[src/rtl/csa_sched_pkg.sv]
// Shared types and defaults for the two-requester time-shared carry-skip adder.
// Holds the scheduler state encoding and the default operand/slice widths.
package csa_sched_pkg;

    localparam int WIDTH_DEF = 32;
    localparam int SLICE_DEF = 16;

    typedef enum logic [1:0] {
        IDLE = 2'd0,
        LO   = 2'd1,
        HI   = 2'd2,
        DONE = 2'd3
    } state_e;

    // Skip-group size inside the slice: 4-bit groups when they tile evenly, else plain ripple.
    function automatic int skip_block(input int slice);
        return ((slice % 4) == 0) ? 4 : 1;
    endfunction

endpackage

[src/rtl/csa_add_sched_if.sv]
// Request/result bundle between two requesters, one consumer and the shared adder.
// master = requesters/consumer side, slave = adder scheduler side.
interface csa_add_sched_if #(
    parameter int WIDTH = 32
);
    logic             req0_valid;
    logic             req0_ready;
    logic [WIDTH-1:0] req0_a;
    logic [WIDTH-1:0] req0_b;
    logic             req0_cin;

    logic             req1_valid;
    logic             req1_ready;
    logic [WIDTH-1:0] req1_a;
    logic [WIDTH-1:0] req1_b;
    logic             req1_cin;

    logic             res_valid;
    logic             res_ready;
    logic [WIDTH-1:0] res_sum;
    logic             res_cout;
    logic             res_id;

    modport master (
        output req0_valid, req0_a, req0_b, req0_cin,
        input  req0_ready,
        output req1_valid, req1_a, req1_b, req1_cin,
        input  req1_ready,
        input  res_valid, res_sum, res_cout, res_id,
        output res_ready
    );

    modport slave (
        input  req0_valid, req0_a, req0_b, req0_cin,
        output req0_ready,
        input  req1_valid, req1_a, req1_b, req1_cin,
        output req1_ready,
        output res_valid, res_sum, res_cout, res_id,
        input  res_ready
    );

endinterface

[src/rtl/csa_slice.sv]
// SLICE-bit carry-skip adder: ripple full adders in BLOCK-bit groups, each group
// bypasses its incoming carry to the next group when every bit propagates.
module csa_slice #(
    parameter int SLICE = 16,
    parameter int BLOCK = 4
) (
    input  logic [SLICE-1:0] a_i,
    input  logic [SLICE-1:0] b_i,
    input  logic             cin_i,
    output logic [SLICE-1:0] sum_o,
    output logic             cout_o
);

    localparam int NBLK = SLICE / BLOCK;

    logic [SLICE-1:0] prop;
    logic [SLICE-1:0] gen;
    logic             carry;
    logic             blk_cin;
    logic             blk_p;
    logic             rip;

    for (genvar gi = 0; gi < SLICE; gi++) begin : g_pg
        assign prop[gi] = a_i[gi] ^ b_i[gi];
        assign gen[gi]  = a_i[gi] & b_i[gi];
    end

    always_comb begin
        sum_o   = '0;
        carry   = cin_i;
        blk_cin = 1'b0;
        blk_p   = 1'b0;
        rip     = 1'b0;
        for (int blk = 0; blk < NBLK; blk++) begin
            blk_cin = carry;
            rip     = carry;
            blk_p   = 1'b1;
            for (int k = 0; k < BLOCK; k++) begin
                sum_o[blk*BLOCK + k] = prop[blk*BLOCK + k] ^ rip;
                rip   = gen[blk*BLOCK + k] | (prop[blk*BLOCK + k] & rip);
                blk_p = blk_p & prop[blk*BLOCK + k];
            end
            // Full-propagate group: the group carry-out equals its carry-in.
            carry = blk_p ? blk_cin : rip;
        end
        cout_o = carry;
    end

endmodule

[src/rtl/csa_add_sched.sv]
// Two-requester WIDTH-bit adder built from one SLICE-bit carry-skip slice used twice
// (low half, then high half), with round-robin arbitration and a held result.
module csa_add_sched
    import csa_sched_pkg::*;
#(
    parameter int WIDTH = WIDTH_DEF,
    parameter int SLICE = SLICE_DEF
) (
    input  logic clk,
    input  logic rst_n,
    csa_add_sched_if.slave sched_if
);

    localparam int BLOCK = skip_block(SLICE);

    state_e           state_q;
    logic [WIDTH-1:0] a_q;
    logic [WIDTH-1:0] b_q;
    logic             cin_q;
    logic             id_q;
    logic             last_q;
    logic             carry_q;
    logic [SLICE-1:0] lo_q;
    logic [SLICE-1:0] hi_q;
    logic             cout_q;
    logic             res_valid_q;

    logic             grant0_d;
    logic             grant1_d;
    logic             hs_d;
    logic [SLICE-1:0] slice_a_d;
    logic [SLICE-1:0] slice_b_d;
    logic             slice_cin_d;
    logic [SLICE-1:0] slice_sum;
    logic             slice_cout;

    // last_q holds the previously granted index; on a tie the other requester wins.
    always_comb begin
        grant0_d = 1'b0;
        grant1_d = 1'b0;
        if (state_q == IDLE) begin
            if (sched_if.req0_valid && sched_if.req1_valid) begin
                grant0_d = last_q;
                grant1_d = ~last_q;
            end else begin
                grant0_d = sched_if.req0_valid;
                grant1_d = sched_if.req1_valid;
            end
        end
    end

    assign hs_d                = grant0_d | grant1_d;
    assign sched_if.req0_ready = grant0_d;
    assign sched_if.req1_ready = grant1_d;

    always_comb begin
        slice_a_d   = a_q[SLICE-1:0];
        slice_b_d   = b_q[SLICE-1:0];
        slice_cin_d = cin_q;
        if (state_q == HI) begin
            slice_a_d   = a_q[WIDTH-1:SLICE];
            slice_b_d   = b_q[WIDTH-1:SLICE];
            slice_cin_d = carry_q;
        end
    end

    csa_slice #(
        .SLICE (SLICE),
        .BLOCK (BLOCK)
    ) u_slice (
        .a_i    (slice_a_d),
        .b_i    (slice_b_d),
        .cin_i  (slice_cin_d),
        .sum_o  (slice_sum),
        .cout_o (slice_cout)
    );

    always_ff @(posedge clk or negedge rst_n) begin
        if (!rst_n) begin
            state_q     <= IDLE;
            a_q         <= '0;
            b_q         <= '0;
            cin_q       <= 1'b0;
            id_q        <= 1'b0;
            last_q      <= 1'b1;
            carry_q     <= 1'b0;
            lo_q        <= '0;
            hi_q        <= '0;
            cout_q      <= 1'b0;
            res_valid_q <= 1'b0;
        end else begin
            case (state_q)
                IDLE: begin
                    if (hs_d) begin
                        a_q     <= grant1_d ? sched_if.req1_a   : sched_if.req0_a;
                        b_q     <= grant1_d ? sched_if.req1_b   : sched_if.req0_b;
                        cin_q   <= grant1_d ? sched_if.req1_cin : sched_if.req0_cin;
                        id_q    <= grant1_d;
                        last_q  <= grant1_d;
                        state_q <= LO;
                    end
                end
                LO: begin
                    lo_q    <= slice_sum;
                    carry_q <= slice_cout;
                    state_q <= HI;
                end
                HI: begin
                    hi_q        <= slice_sum;
                    cout_q      <= slice_cout;
                    res_valid_q <= 1'b1;
                    state_q     <= DONE;
                end
                DONE: begin
                    if (sched_if.res_ready) begin
                        res_valid_q <= 1'b0;
                        state_q     <= IDLE;
                    end
                end
                default: begin
                    res_valid_q <= 1'b0;
                    state_q     <= IDLE;
                end
            endcase
        end
    end

    assign sched_if.res_valid = res_valid_q;
    assign sched_if.res_sum   = {hi_q, lo_q};
    assign sched_if.res_cout  = cout_q;
    assign sched_if.res_id    = id_q;

endmodule

[src/flat_wrapper.sv]
// flat-port wrapper written by rule: the top's interface ports become plain ports
module csa_add_sched_flat import csa_sched_pkg::*;
#(
    parameter int WIDTH = WIDTH_DEF,
    parameter int SLICE = SLICE_DEF
)
  (clk, rst_n, sched_if_req0_valid, sched_if_req0_a, sched_if_req0_b, sched_if_req0_cin, sched_if_req0_ready, sched_if_req1_valid, sched_if_req1_a, sched_if_req1_b, sched_if_req1_cin, sched_if_req1_ready, sched_if_res_valid, sched_if_res_sum, sched_if_res_cout, sched_if_res_id, sched_if_res_ready);
  csa_add_sched_if #(.WIDTH(WIDTH)) sched_if_i ();
  input  logic clk;
  input  logic rst_n;
  input wire logic [$bits(sched_if_i.req0_valid)-1:0] sched_if_req0_valid;
  input wire logic [$bits(sched_if_i.req0_a)-1:0] sched_if_req0_a;
  input wire logic [$bits(sched_if_i.req0_b)-1:0] sched_if_req0_b;
  input wire logic [$bits(sched_if_i.req0_cin)-1:0] sched_if_req0_cin;
  output wire logic [$bits(sched_if_i.req0_ready)-1:0] sched_if_req0_ready;
  input wire logic [$bits(sched_if_i.req1_valid)-1:0] sched_if_req1_valid;
  input wire logic [$bits(sched_if_i.req1_a)-1:0] sched_if_req1_a;
  input wire logic [$bits(sched_if_i.req1_b)-1:0] sched_if_req1_b;
  input wire logic [$bits(sched_if_i.req1_cin)-1:0] sched_if_req1_cin;
  output wire logic [$bits(sched_if_i.req1_ready)-1:0] sched_if_req1_ready;
  output wire logic [$bits(sched_if_i.res_valid)-1:0] sched_if_res_valid;
  output wire logic [$bits(sched_if_i.res_sum)-1:0] sched_if_res_sum;
  output wire logic [$bits(sched_if_i.res_cout)-1:0] sched_if_res_cout;
  output wire logic [$bits(sched_if_i.res_id)-1:0] sched_if_res_id;
  input wire logic [$bits(sched_if_i.res_ready)-1:0] sched_if_res_ready;
  assign sched_if_i.req0_valid = sched_if_req0_valid;
  assign sched_if_i.req0_a = sched_if_req0_a;
  assign sched_if_i.req0_b = sched_if_req0_b;
  assign sched_if_i.req0_cin = sched_if_req0_cin;
  assign sched_if_req0_ready = sched_if_i.req0_ready;
  assign sched_if_i.req1_valid = sched_if_req1_valid;
  assign sched_if_i.req1_a = sched_if_req1_a;
  assign sched_if_i.req1_b = sched_if_req1_b;
  assign sched_if_i.req1_cin = sched_if_req1_cin;
  assign sched_if_req1_ready = sched_if_i.req1_ready;
  assign sched_if_res_valid = sched_if_i.res_valid;
  assign sched_if_res_sum = sched_if_i.res_sum;
  assign sched_if_res_cout = sched_if_i.res_cout;
  assign sched_if_res_id = sched_if_i.res_id;
  assign sched_if_i.res_ready = sched_if_res_ready;
  csa_add_sched #(.WIDTH(WIDTH), .SLICE(SLICE)) u_core (.clk(clk), .rst_n(rst_n), .sched_if(sched_if_i));
endmodule
[config.mk]
export PLATFORM = asap7
export DESIGN_NAME = csa_add_sched_flat
export DESIGN_NICKNAME = d
export VERILOG_FILES = /design/src/rtl/csa_sched_pkg.sv /design/src/rtl/csa_add_sched_if.sv /design/src/rtl/csa_slice.sv /design/src/rtl/csa_add_sched.sv /design/src/flat_wrapper.sv
export SDC_FILE = /design/constraint.sdc
export NUM_CORES = 1
export LEC_CHECK = 0
export BUFFER_PORTS_ARGS = -buffer_cell BUFx4_ASAP7_75t_R
export CAP_MARGIN = 15
export CORE_UTILIZATION = 55
export CORNER = WC
export DETAILED_ROUTE_END_ITERATION = 7
export GPL_ROUTABILITY_DRIVEN = 0
export HOLD_SLACK_MARGIN = 3.0
export PLACE_DENSITY_LB_ADDON = 0.2
export SLEW_MARGIN = 10
export SYNTH_ARGS = -nofsm -noshare
export SYNTH_HDL_FRONTEND = slang
export SYNTH_SLANG_ARGS = --single-unit
[constraint.sdc]
# times in ps, capacitances in fF
create_clock -name clk -period 1430 [get_ports clk]
set_input_delay 0 -clock clk [delete_from_list [all_inputs] [get_ports clk]]
set_output_delay 0 -clock clk [all_outputs]
set_load 1 [all_outputs]
==> results of run 1 <==
==> what timing repair did <==
action                                 in CTS  in global routing
setup endpoints to repair                   0                  4
setup buffers                               0                  1
resized for setup                           0                  8
endpoints found under the hold margin     107                  0
hold buffers                              142                  0
==> placed cells by master, fill, tap and decap left out <==
cell type	synthesis	routed
AND2x2	1	1
AND2x4	1	1
AND3x1	25	25
AO21x1	12	12
AO21x2	1	1
AOI21x1	14	14
BUFx10	0	1
BUFx2	52	152
BUFx3	16	2
BUFx4	0	180
BUFx5	0	1
BUFx6f	46	1
BUFx8	0	2
DFFASRHQNx1	104	104
FAx1	16	16
INVx1	117	115
INVx2	0	1
INVx3	1	2
NAND2x1	19	18
NAND2x2	0	1
NAND3x1	1	1
NOR2x1	1	1
OA211x2	66	66
OA21x2	44	44
OAI21x1	3	3
OR3x1	158	158
TIEHIx1	1	104
==> per-layer routing <==
layer / global-route usage, % / up-vias
M1: - / 2770
M2: 25.8 / 3940
M3: 23.7 / 594
M4: 3.24 / 126
M5: 4.95 / 2
M6: 0 / 0
M7: 0 / -
==> flip-flops by register name, summed over array words and instances (netlist names) <==
register and cells:
u_core.a_q 32, u_core.b_q 32, u_core.carry_q 1, u_core.cin_q 1, u_core.hi_q 16, u_core.last_q 1
u_core.lo_q 16, u_core.sched_if.res_cout 1, u_core.sched_if.res_id 1, u_core.sched_if.res_valid 1, u_core.state_q 2
==> cells in the mapped netlist, drive strengths merged (2+ instances only) <==
| cell | count | area, um2 |
|---|---|---|
| AND2 | 2 | 0.233 |
| AND3 | 25 | 2.19 |
| AO21 | 13 | 1.15 |
| AOI21 | 14 | 1.63 |
| BUF | 120 | 12.9 |
| DFFASRHQN | 104 | 39.4 |
| FA | 16 | 3.27 |
| INV | 118 | 5.19 |
| NAND2 | 19 | 1.66 |
| OA21 | 44 | 4.49 |
| OA211 | 66 | 7.70 |
| OAI21 | 3 | 0.350 |
| OR3 | 158 | 13.8 |
==> power breakdown <==
part,internal [mW],switching (mW),leakage [nW]
clock,0.0154,0.0197,26.6
combinational,0.154,0.145,854
sequential,0.124,0.0141,275
==> path summary, 6_finish.rpt <==
check                           depth (start not counted)         endpoint  slack, ps                 from
worst max-delay path                                   34  u_core.hi_q[15]         88    u_core.state_q[1]
worst min-delay path                                    4   u_core.a_q[17]         -7                rst_n
worst max register to register                         34  u_core.hi_q[15]         88    u_core.state_q[1]
worst min register to register                          1    u_core.last_q         82        u_core.last_q
max in group asynchronous                               4    u_core.last_q       1289                rst_n
min in group clk                                        4   u_core.a_q[20]         13  sched_if_req1_a[20]
==> cell type report <==
| cell class | count | area [um2] | area share [%] |
|---|---|---|---|
| tap | 96 | 2.80 | 2.35 |
| sequential | 104 | 39.4 | 33.1 |
| timing repair buffer | 326 | 28.9 | 24.2 |
| multi-input combinational | 362 | 36.8 | 30.9 |
| clock buffer | 13 | 1.55 | 1.30 |
| inverter | 118 | 5.23 | 4.39 |
| tie | 104 | 4.55 | 3.81 |
==> cells by family after synthesis <==
kind of cell | after synthesis
and+or+nand+nor | 206
AOI/OAI and AO/OA | 140
other | 1
buffers and inverters | 238
adders and majority gates | 16
DFF | 104
==> worst max-delay path, delay by kind of cell, from the launching register on <==
| family | cells | cell delay (ps) |
|---|---|---|
| fa+ha+maj | 16 | 635 |
| buf+inv | 14 | 404 |
| flops | 1 | 109 |
| simple gates | 2 | 91 |
| compound gates | 2 | 71 |
==> results.py, run 1 <==
metrics = {
    "clock_tree": {
        "path_clk_slew_ps": 41,
        "clock-sinks": 104,
        "cts_tree": "done",
        "clock_latency_ps": 96,
        "cts_made_buffers": 9,
        "cts_buffer_depth": 2,
        "htreeDepth": 3,
        "root_buffer": "BUFx4",
    },
    "logic_synthesis": {
        "synth_compound_area_share_pct": 16.3,
        "synthCells": 705,
        "yosys_most_used_dff": "DFFASRHQNx1",
        "synth-seq-area-share_pct": 41.8,
        "synth-xor-area-share_pct": 0,
        "yosys.area_share.simple_pct": 19.3,
        "ys_ff_latch": 104,
        "synthDistinctLibCells": 23,
        "synth_adder_area_share_pct": 3.46,
        "ys_warn_count": 1,
        "synth_comb_area_leader": "simple AND/OR/NAND/NOR gates",
        "synth.avg_cell_area_um2": 0.134,
        "ys_async_sr_fraction_pct": 100,
        "syn_area_um2": 94.3,
    },
    "timing": {
        "min_period_ps": 1342,
        "max_freq_ghz": 0.745,
        "finalMaxSlewViolations": 0,
        "rsz0062_at_grt": "false",
        "hold_ws_ps": -6.70,
        "finalSetupViolations": 0,
        "tightest_slew_ps": 262,
        "worst_slack_ps": 87.9,
        "fin_crit_sh_pct": 93.9,
        "finalHoldViolations": 3,
        "final.setup.tns_ps": 0,
        "maxSlewHeadroom_pct": 18.1,
        "fin_skew_ps": 6.97,
    },
    "finish": {
        "layout-drive-gt1-share_pct": 44.4,
        "final_util_pct": 70.7,
        "fin_cells": 1123,
        "fillerInstances": 850,
        "final_area_um2": 119,
        "antennaDiodeCount": 0,
        "fin_nets": 1176,
        "area_growth_pct": 26.5,
    },
    "place": {
        "dp_hpwl_mm": 1.59,
        "dp.cells": 967,
        "dpl_cell_area_um2": 107,
        "dp_slack_ps": 46.0,
        "port_buffers": 171,
    },
    "worst_setup_path": {
        "endpoint_kind": "flip-flop",
        "slowest_stage": "DFFASRHQNx1",
        "arrival_ps": 1409,
        "crit_type": "flip-flop to flip-flop",
        "slowest_delay_ps": 109,
        "cp_common_cell": "FAx1",
        "startpoint_type": "flip-flop",
        "worstPathRequired_ps": 1497,
        "path_max_fanout": 12,
    },
    "drt": {
        "drcViolationCount": 0,
        "drt_iter0_markers": 269,
        "wire_per_inst_um": 1.91,
        "m2_length_um": 709,
        "wl_mm": 2.15,
        "vias": 7432,
        "vias_per_cell": 6.62,
        "dr.pass1.iters": 4,
        "ant_nets": 0,
        "wl_m4_um": 219,
        "wl_m3_mm": 1.09,
    },
    "die": {
        "die_area_um2": 228,
        "start_util_pct": 55.9,
        "num_io_pins": 172,
        "core_um2": 169,
        "die-height_um": 15.1,
        "die_w_um": 15.1,
        "fp-row-count": 48,
    },
    "power": {
        "vdd_drop_max_uv": 1340,
        "powerDensity_mw_per_mm2": 3970,
        "power.leakage_nw": 1160,
        "fin_total_pwr_uw": 473,
    },
    "global_routing": {
        "grt_pass1_vias": 7158,
        "grtUsageTotal_pct": 11.8,
        "grt_pass1_wl_mm": 3.43,
        "overflow": 0,
        "grt_start_max_net_pins": 79,
    },
    "run_status": {
        "violations": "negative hold slack",
        "outcome": "finished, violations left",
    },
    "flow_run": {
        "cap_violations": 0,
    },
    "hold_path": {
        "worstHoldPathType": "input pin to async pin",
    },
}
No activity file was read; power rests on OpenSTA's default activity.
==> run 2, diff against run 1 <==
--- a/config.mk
+++ b/config.mk
@@ -9,6 +9,7 @@
 export CAP_MARGIN = 15
 export CORE_UTILIZATION = 55
 export CORNER = WC
+export CTS_CLUSTER_SIZE = 20
 export DETAILED_ROUTE_END_ITERATION = 7
 export GPL_ROUTABILITY_DRIVEN = 0
 export HOLD_SLACK_MARGIN = 3.0
==> constraint.sdc (replaced) <==
# times in ps, capacitances in fF
create_clock -name clk -period 1430 [get_ports clk]
set_input_delay 286 -clock clk [delete_from_list [all_inputs] [get_ports clk]]
set_output_delay 286 -clock clk [all_outputs]
set_load 1 [all_outputs]
==> run 2 against run 1 <==
- the run now ends clean
- non-clock buffer count is 143 lower
- sequential power hardly changed
- combinational power is 11% lower
- cell count is 12% lower
- final area is 8.5% lower
- clock skew is 0.23 ps lower
- setup slack worse by 2.0 ps
- critical path type unchanged
==> results.py, run 2 (same netlist as run 1, synthesis figures left out) <==
metrics = {
    "finish": {
        "antennaDiodeCount": 0,
        "layout-drive-gt1-share_pct": 35.6,
        "reg_top3": "u_core.a_q x32, u_core.b_q x32",
        "area_growth_pct": 15.7,
        "final_common_cell": "BUFx4",
        "final_util_pct": 64.7,
        "most-common-layout-cells": "180 x BUFx4, 158 x OR3x1, 115 x INVx1, 104 x DFFASRHQNx1, 104 x TIEHIx1",
        "fin_nets": 1033,
    },
    "timing": {
        "fin_crit_sh_pct": 94.0,
        "tightest_slew_ps": 276,
        "finalMaxSlewViolations": 0,
        "maxSlewHeadroom_pct": 13.6,
        "finalHoldViolations": 0,
        "rsz0062_at_grt": "false",
        "min_period_ps": 1344,
        "fin_skew_ps": 6.74,
        "final.setup.tns_ps": 0,
        "hold_ws_ps": 84.7,
        "max_freq_ghz": 0.744,
        "finalSetupViolations": 0,
    },
    "worst_setup_path": {
        "worstPathRequired_ps": 1501,
        "endpoint_kind": "flip-flop",
        "path_max_fanout": 48,
        "regToRegStartpoint": "u_core.state_q[1]",
        "arrival_ps": 1415,
        "crit_type": "flip-flop to flip-flop",
        "cp_common_cell": "FAx1",
        "startpoint": "u_core.state_q[1]",
        "startpoint_type": "flip-flop",
        "slowest_stage": "DFFASRHQNx1",
        "slowest_delay_ps": 114,
    },
    "clock_tree": {
        "htreeDepth": 3,
        "clock-sinks": 104,
        "clock_latency_ps": 98,
        "ctsHoldBuffers": 0,
        "cts_buffer_depth": 2,
        "root_buffer": "BUFx4",
        "cts_tree": "done",
        "cts_made_buffers": 9,
        "path_clk_slew_ps": 40,
    },
    "die": {
        "fp-row-count": 48,
        "core_um2": 169,
        "die_area_um2": 228,
        "start_util_pct": 55.9,
        "die-height_um": 15.1,
        "num_io_pins": 172,
        "die_w_um": 15.1,
    },
    "drt": {
        "wl_mm": 2.02,
        "ant_nets": 0,
        "drcViolationCount": 0,
        "dr.pass1.iters": 4,
        "vias": 6858,
        "drt_iter0_markers": 236,
        "wire_per_inst_um": 2.05,
        "vias_per_cell": 6.98,
    },
    "run_status": {
        "outcome": "complete, no violations",
    },
    "place": {
        "dp_hpwl_mm": 1.59,
        "port_buffers": 171,
    },
    "power": {
        "power.leakage_nw": 1020,
        "powerDensity_mw_per_mm2": 4070,
        "vdd_drop_max_uv": 1470,
        "fin_total_pwr_uw": 444,
    },
    "global_routing": {
        "grtUsageTotal_pct": 10.8,
        "grt_pass1_wl_mm": 3.16,
        "grt_start_max_net_pins": 79,
        "grt_pass1_vias": 6477,
        "overflow": 0,
    },
    "hold_path": {
        "worstHoldPathType": "flip-flop to flip-flop",
        "hold_start": "u_core.sched_if.res_id",
    },
    "flow_run": {
        "cap_violations": 0,
    },
}
## run 2: cell count changes in the layout (fill, tap and decap cells not counted), sizes merged
cell	before	now
BUF	339	198
INV	118	119
## run 2: path summary, 6_finish.rpt
path	depth (start not counted)	slack (ps)	end
max reg2reg	33	86	u_core.hi_q[15]
min in group asynchronous	1	203	u_core.a_q[13]
max	33	86	u_core.hi_q[15]
min	1	85	u_core.sched_if.res_id
max in group asynchronous	2	984	u_core.last_q
min reg2reg	1	85	u_core.sched_if.res_id
## run 2: layer usage
| metal | part of all wire, % | track usage [%] | vias up | wire length, um |
|---|---|---|---|---|
| M1 | - | - | 2488 | - |
| M2 | 33 | 24.1 | 3660 | 658 |
| M3 | 49 | 21.5 | 598 | 991 |
| M4 | 12 | 3.20 | 112 | 248 |
| M5 | 5.8 | 4.47 | 0 | 117 |
| M6 | 0 | 0 | 0 | 0 |
| M7 | 0 | 0 | - | 0 |
## run 2: power by group
group          total, mW  internal [mW]  leakage [nW]  switching, mW
logic              0.268          0.131           719          0.137
registers          0.138          0.124           275         0.0142
clock network     0.0377         0.0171          30.9         0.0205
total              0.444          0.272          1020          0.171
## run 2: metrics by stage
| step | cells | worst slack [ps] | instance area, um2 |
|---|---|---|---|
| after detailed placement | 967 | 40.0 | 107 |
| after global routing | 983 | 4.07 | 109 |
| after CTS | 983 | 31.3 | 109 |
| after global placement | 967 | 69.1 | 107 |
| after floorplan | 808 | 68.6 | 98.8 |
| final | 983 | 85.9 | 109 |
## run 2: cell type report
| class | count | area, um2 |
|---|---|---|
| flip-flops and latches | 104 | 39.4 |
| inverters | 118 | 5.23 |
| fillers | 910 | 59.6 |
| repair buffers | 183 | 18.4 |
| tie cells | 104 | 4.55 |
| clock buffers | 15 | 1.72 |
| multi-input cells | 362 | 36.8 |
| well taps | 96 | 2.80 |
| clock inverters | 1 | 0.0875 |
## run 2: worst max-delay path: cells and delay by family, from the launching register on
family	cells	cell delay [ps]
compound gates	2	57
buf+inv	14	443
flops	1	114
fa+ha+maj	15	587
simple gates	2	108
## run 2: what timing repair did
item,CTS,global route
setup endpoints to repair,0,4
setup buffers,0,0
resized for setup,0,6
==> run 3, diff against run 2 <==
--- a/config.mk
+++ b/config.mk
@@ -14,6 +14,7 @@
 export GPL_ROUTABILITY_DRIVEN = 0
 export HOLD_SLACK_MARGIN = 3.0
 export PLACE_DENSITY_LB_ADDON = 0.2
+export RECOVER_POWER = 100
 export SLEW_MARGIN = 10
 export SYNTH_ARGS = -nofsm -noshare
 export SYNTH_HDL_FRONTEND = slang
==> run 3 against run 2 <==
- first-iteration DRC count down 3.4%
- the flow now finishes with violations (max-slew violations)
- final area down 0.16%
- core utilization down 0.10 points
- register-to-register slack about the same
- highest routed layer unchanged
- hold slack worse by 0.48 ps
- critical path type unchanged
- sequential share of layout area up 0.058 points
- clock skew up 0.058 ps
- via count up 0.12%
- maximum frequency about the same
- power about the same
- clock power about the same
==> results.py, run 3 (same netlist as run 1, synthesis figures left out) <==
metrics = {
    "run_status": {
        "outcome": "finished, violations left",
        "violations": "max-slew violations",
    },
    "finish": {
        "layout-drive-gt1-share_pct": 35.4,
        "area_growth_pct": 15.5,
        "final_common_cell": "BUFx4",
        "antennaDiodeCount": 0,
        "fin_nets": 1033,
        "most-common-layout-cells": "179 x BUFx4, 158 x OR3x1, 116 x INVx1, 104 x DFFASRHQNx1, 104 x TIEHIx1",
        "reg_top3": "u_core.a_q x32, u_core.b_q x32",
        "fillerInstances": 914,
        "fin_cells": 983,
    },
    "die": {
        "core_um2": 169,
        "die-height_um": 15.1,
        "die_w_um": 15.1,
        "fp-row-count": 48,
        "die_area_um2": 228,
        "start_util_pct": 55.9,
        "num_io_pins": 172,
    },
    "worst_setup_path": {
        "endpoint_kind": "flip-flop",
        "worstPathRequired_ps": 1500,
        "crit_type": "flip-flop to flip-flop",
        "slowest_delay_ps": 114,
        "path_max_fanout": 48,
        "slowest_stage": "DFFASRHQNx1",
        "arrival_ps": 1414,
        "cp_common_cell": "FAx1",
        "startpoint_type": "flip-flop",
    },
    "place": {
        "dp_hpwl_mm": 1.59,
        "dp.cells": 967,
        "port_buffers": 171,
    },
    "power": {
        "swShare_pct": 38.6,
        "power.leakage_nw": 1020,
        "p_clk_share_pct": 8.5,
        "switchingPower_uw": 171,
        "combPwrFrac_pct": 60.4,
        "vdd_drop_max_uv": 1380,
        "pwr-share-seq_pct": 31.1,
        "internal-power_uw": 272,
        "powerDensity_mw_per_mm2": 4080,
        "fin_total_pwr_uw": 444,
    },
    "timing": {
        "fin_skew_ps": 6.80,
        "maxSlewHeadroom_pct": -113,
        "min_period_ps": 1344,
        "max_freq_ghz": 0.744,
        "rsz0062_at_grt": "false",
        "tightest_slew_ps": 683,
        "finalSetupViolations": 0,
        "finalMaxSlewViolations": 135,
        "final.setup.tns_ps": 0,
        "finalHoldViolations": 0,
        "fin_crit_sh_pct": 94.0,
    },
    "clock_tree": {
        "root_buffer": "BUFx4",
        "clock_latency_ps": 98,
        "clock-sinks": 104,
        "cts_buffer_depth": 2,
        "post-cts-setup-buffer-count": 0,
        "path_clk_slew_ps": 40,
        "htreeDepth": 3,
        "cts_made_buffers": 9,
        "cts_tree": "done",
    },
    "drt": {
        "wire_per_inst_um": 2.06,
        "drcViolationCount": 0,
        "wl_mm": 2.02,
        "vias": 6866,
        "drt_iter0_markers": 228,
        "ant_nets": 0,
        "dr.pass1.iters": 4,
        "vias_per_cell": 6.98,
    },
    "global_routing": {
        "grtUsageTotal_pct": 10.8,
        "grt_start_max_net_pins": 79,
        "grt_pass1_vias": 6477,
        "overflow": 0,
        "grt_pass1_wl_mm": 3.16,
    },
    "hold_path": {
        "worstHoldPathType": "flip-flop to flip-flop",
    },
    "flow_run": {
        "cap_violations": 0,
    },
}
[run 3: cell count changes in the layout (fill, tap and decap cells not counted)]
cell,change
AO21x1,+1
AND2x2,+1
BUFx2,+2
AO21x2,-1
BUFx5,-1
BUFx4,-1
INVx3,-1
INVx1,+1
AND2x4,-1
[run 3: timing repair]
item,4_1_cts,5_1_grt
setup endpoints to repair,0,4
hold buffers,0,0
gates resized for setup,0,6
[run 3: cell type report]
class	instances	area, um2	area share, %
sequential	104	39.4	36.2
tie	104	4.55	4.18
timing repair buffer	183	18.4	16.9
clock buffer	15	1.72	1.58
tap	96	2.80	2.57
inverter	118	5.21	4.78
multi-input combinational	362	36.7	33.7
clock inverter	1	0.0875	0.0803
[run 3: power groups by stage]
stage / Sequential [mW] / Combinational (mW) / Clock (mW)
floorplan: 0.138 / 0.269 / 0
global placement: 0.140 / 0.263 / 0
detailed placement: 0.140 / 0.267 / 0
CTS: 0.138 / 0.267 / 0.0379
global route: 0.140 / 0.281 / 0.0398
finish: 0.138 / 0.268 / 0.0377
[run 3: per-layer routing]
metal	vias up	GRT usage, %	wire length [um]
M7	-	0	0
M6	0	0	0
M5	0	4.47	116
M4	108	3.20	244
M3	591	21.5	995
M2	3679	24.1	665
M1	2488	-	-
[run 3: through the flow]
step	utilization [%]	hold slack, ps	instance area, um2	setup WS, ps
floorplan	-	80.1	98.8	68.6
global placement	63.5	82.7	107	69.1
detailed placement	63.5	83.5	107	40.0
CTS	64.6	84.5	109	31.3
global route	64.6	87.3	109	5.01
finish	64.6	84.2	109	86.4
[run 3: critical path, delay by kind of cell (launching register included)]
kind            cells  cell delay [ps]
flops               1              114
buf+inv            14              443
fa+ha+maj          15              588
simple gates        2              108
compound gates      2               57
[run 3: worst paths after layout]
check                                  startpoint                      to  slack (ps)  cells after the start
max                             u_core.state_q[1]         u_core.lo_q[15]          86                     33
min                        u_core.sched_if.res_id  u_core.sched_if.res_id          84                      1
max reg2reg                     u_core.state_q[1]         u_core.lo_q[15]          86                     33
min reg2reg                u_core.sched_if.res_id  u_core.sched_if.res_id          84                      1
max in group asynchronous                   rst_n           u_core.last_q         784                      2
min in group asynchronous                   rst_n          u_core.a_q[13]         228                      1
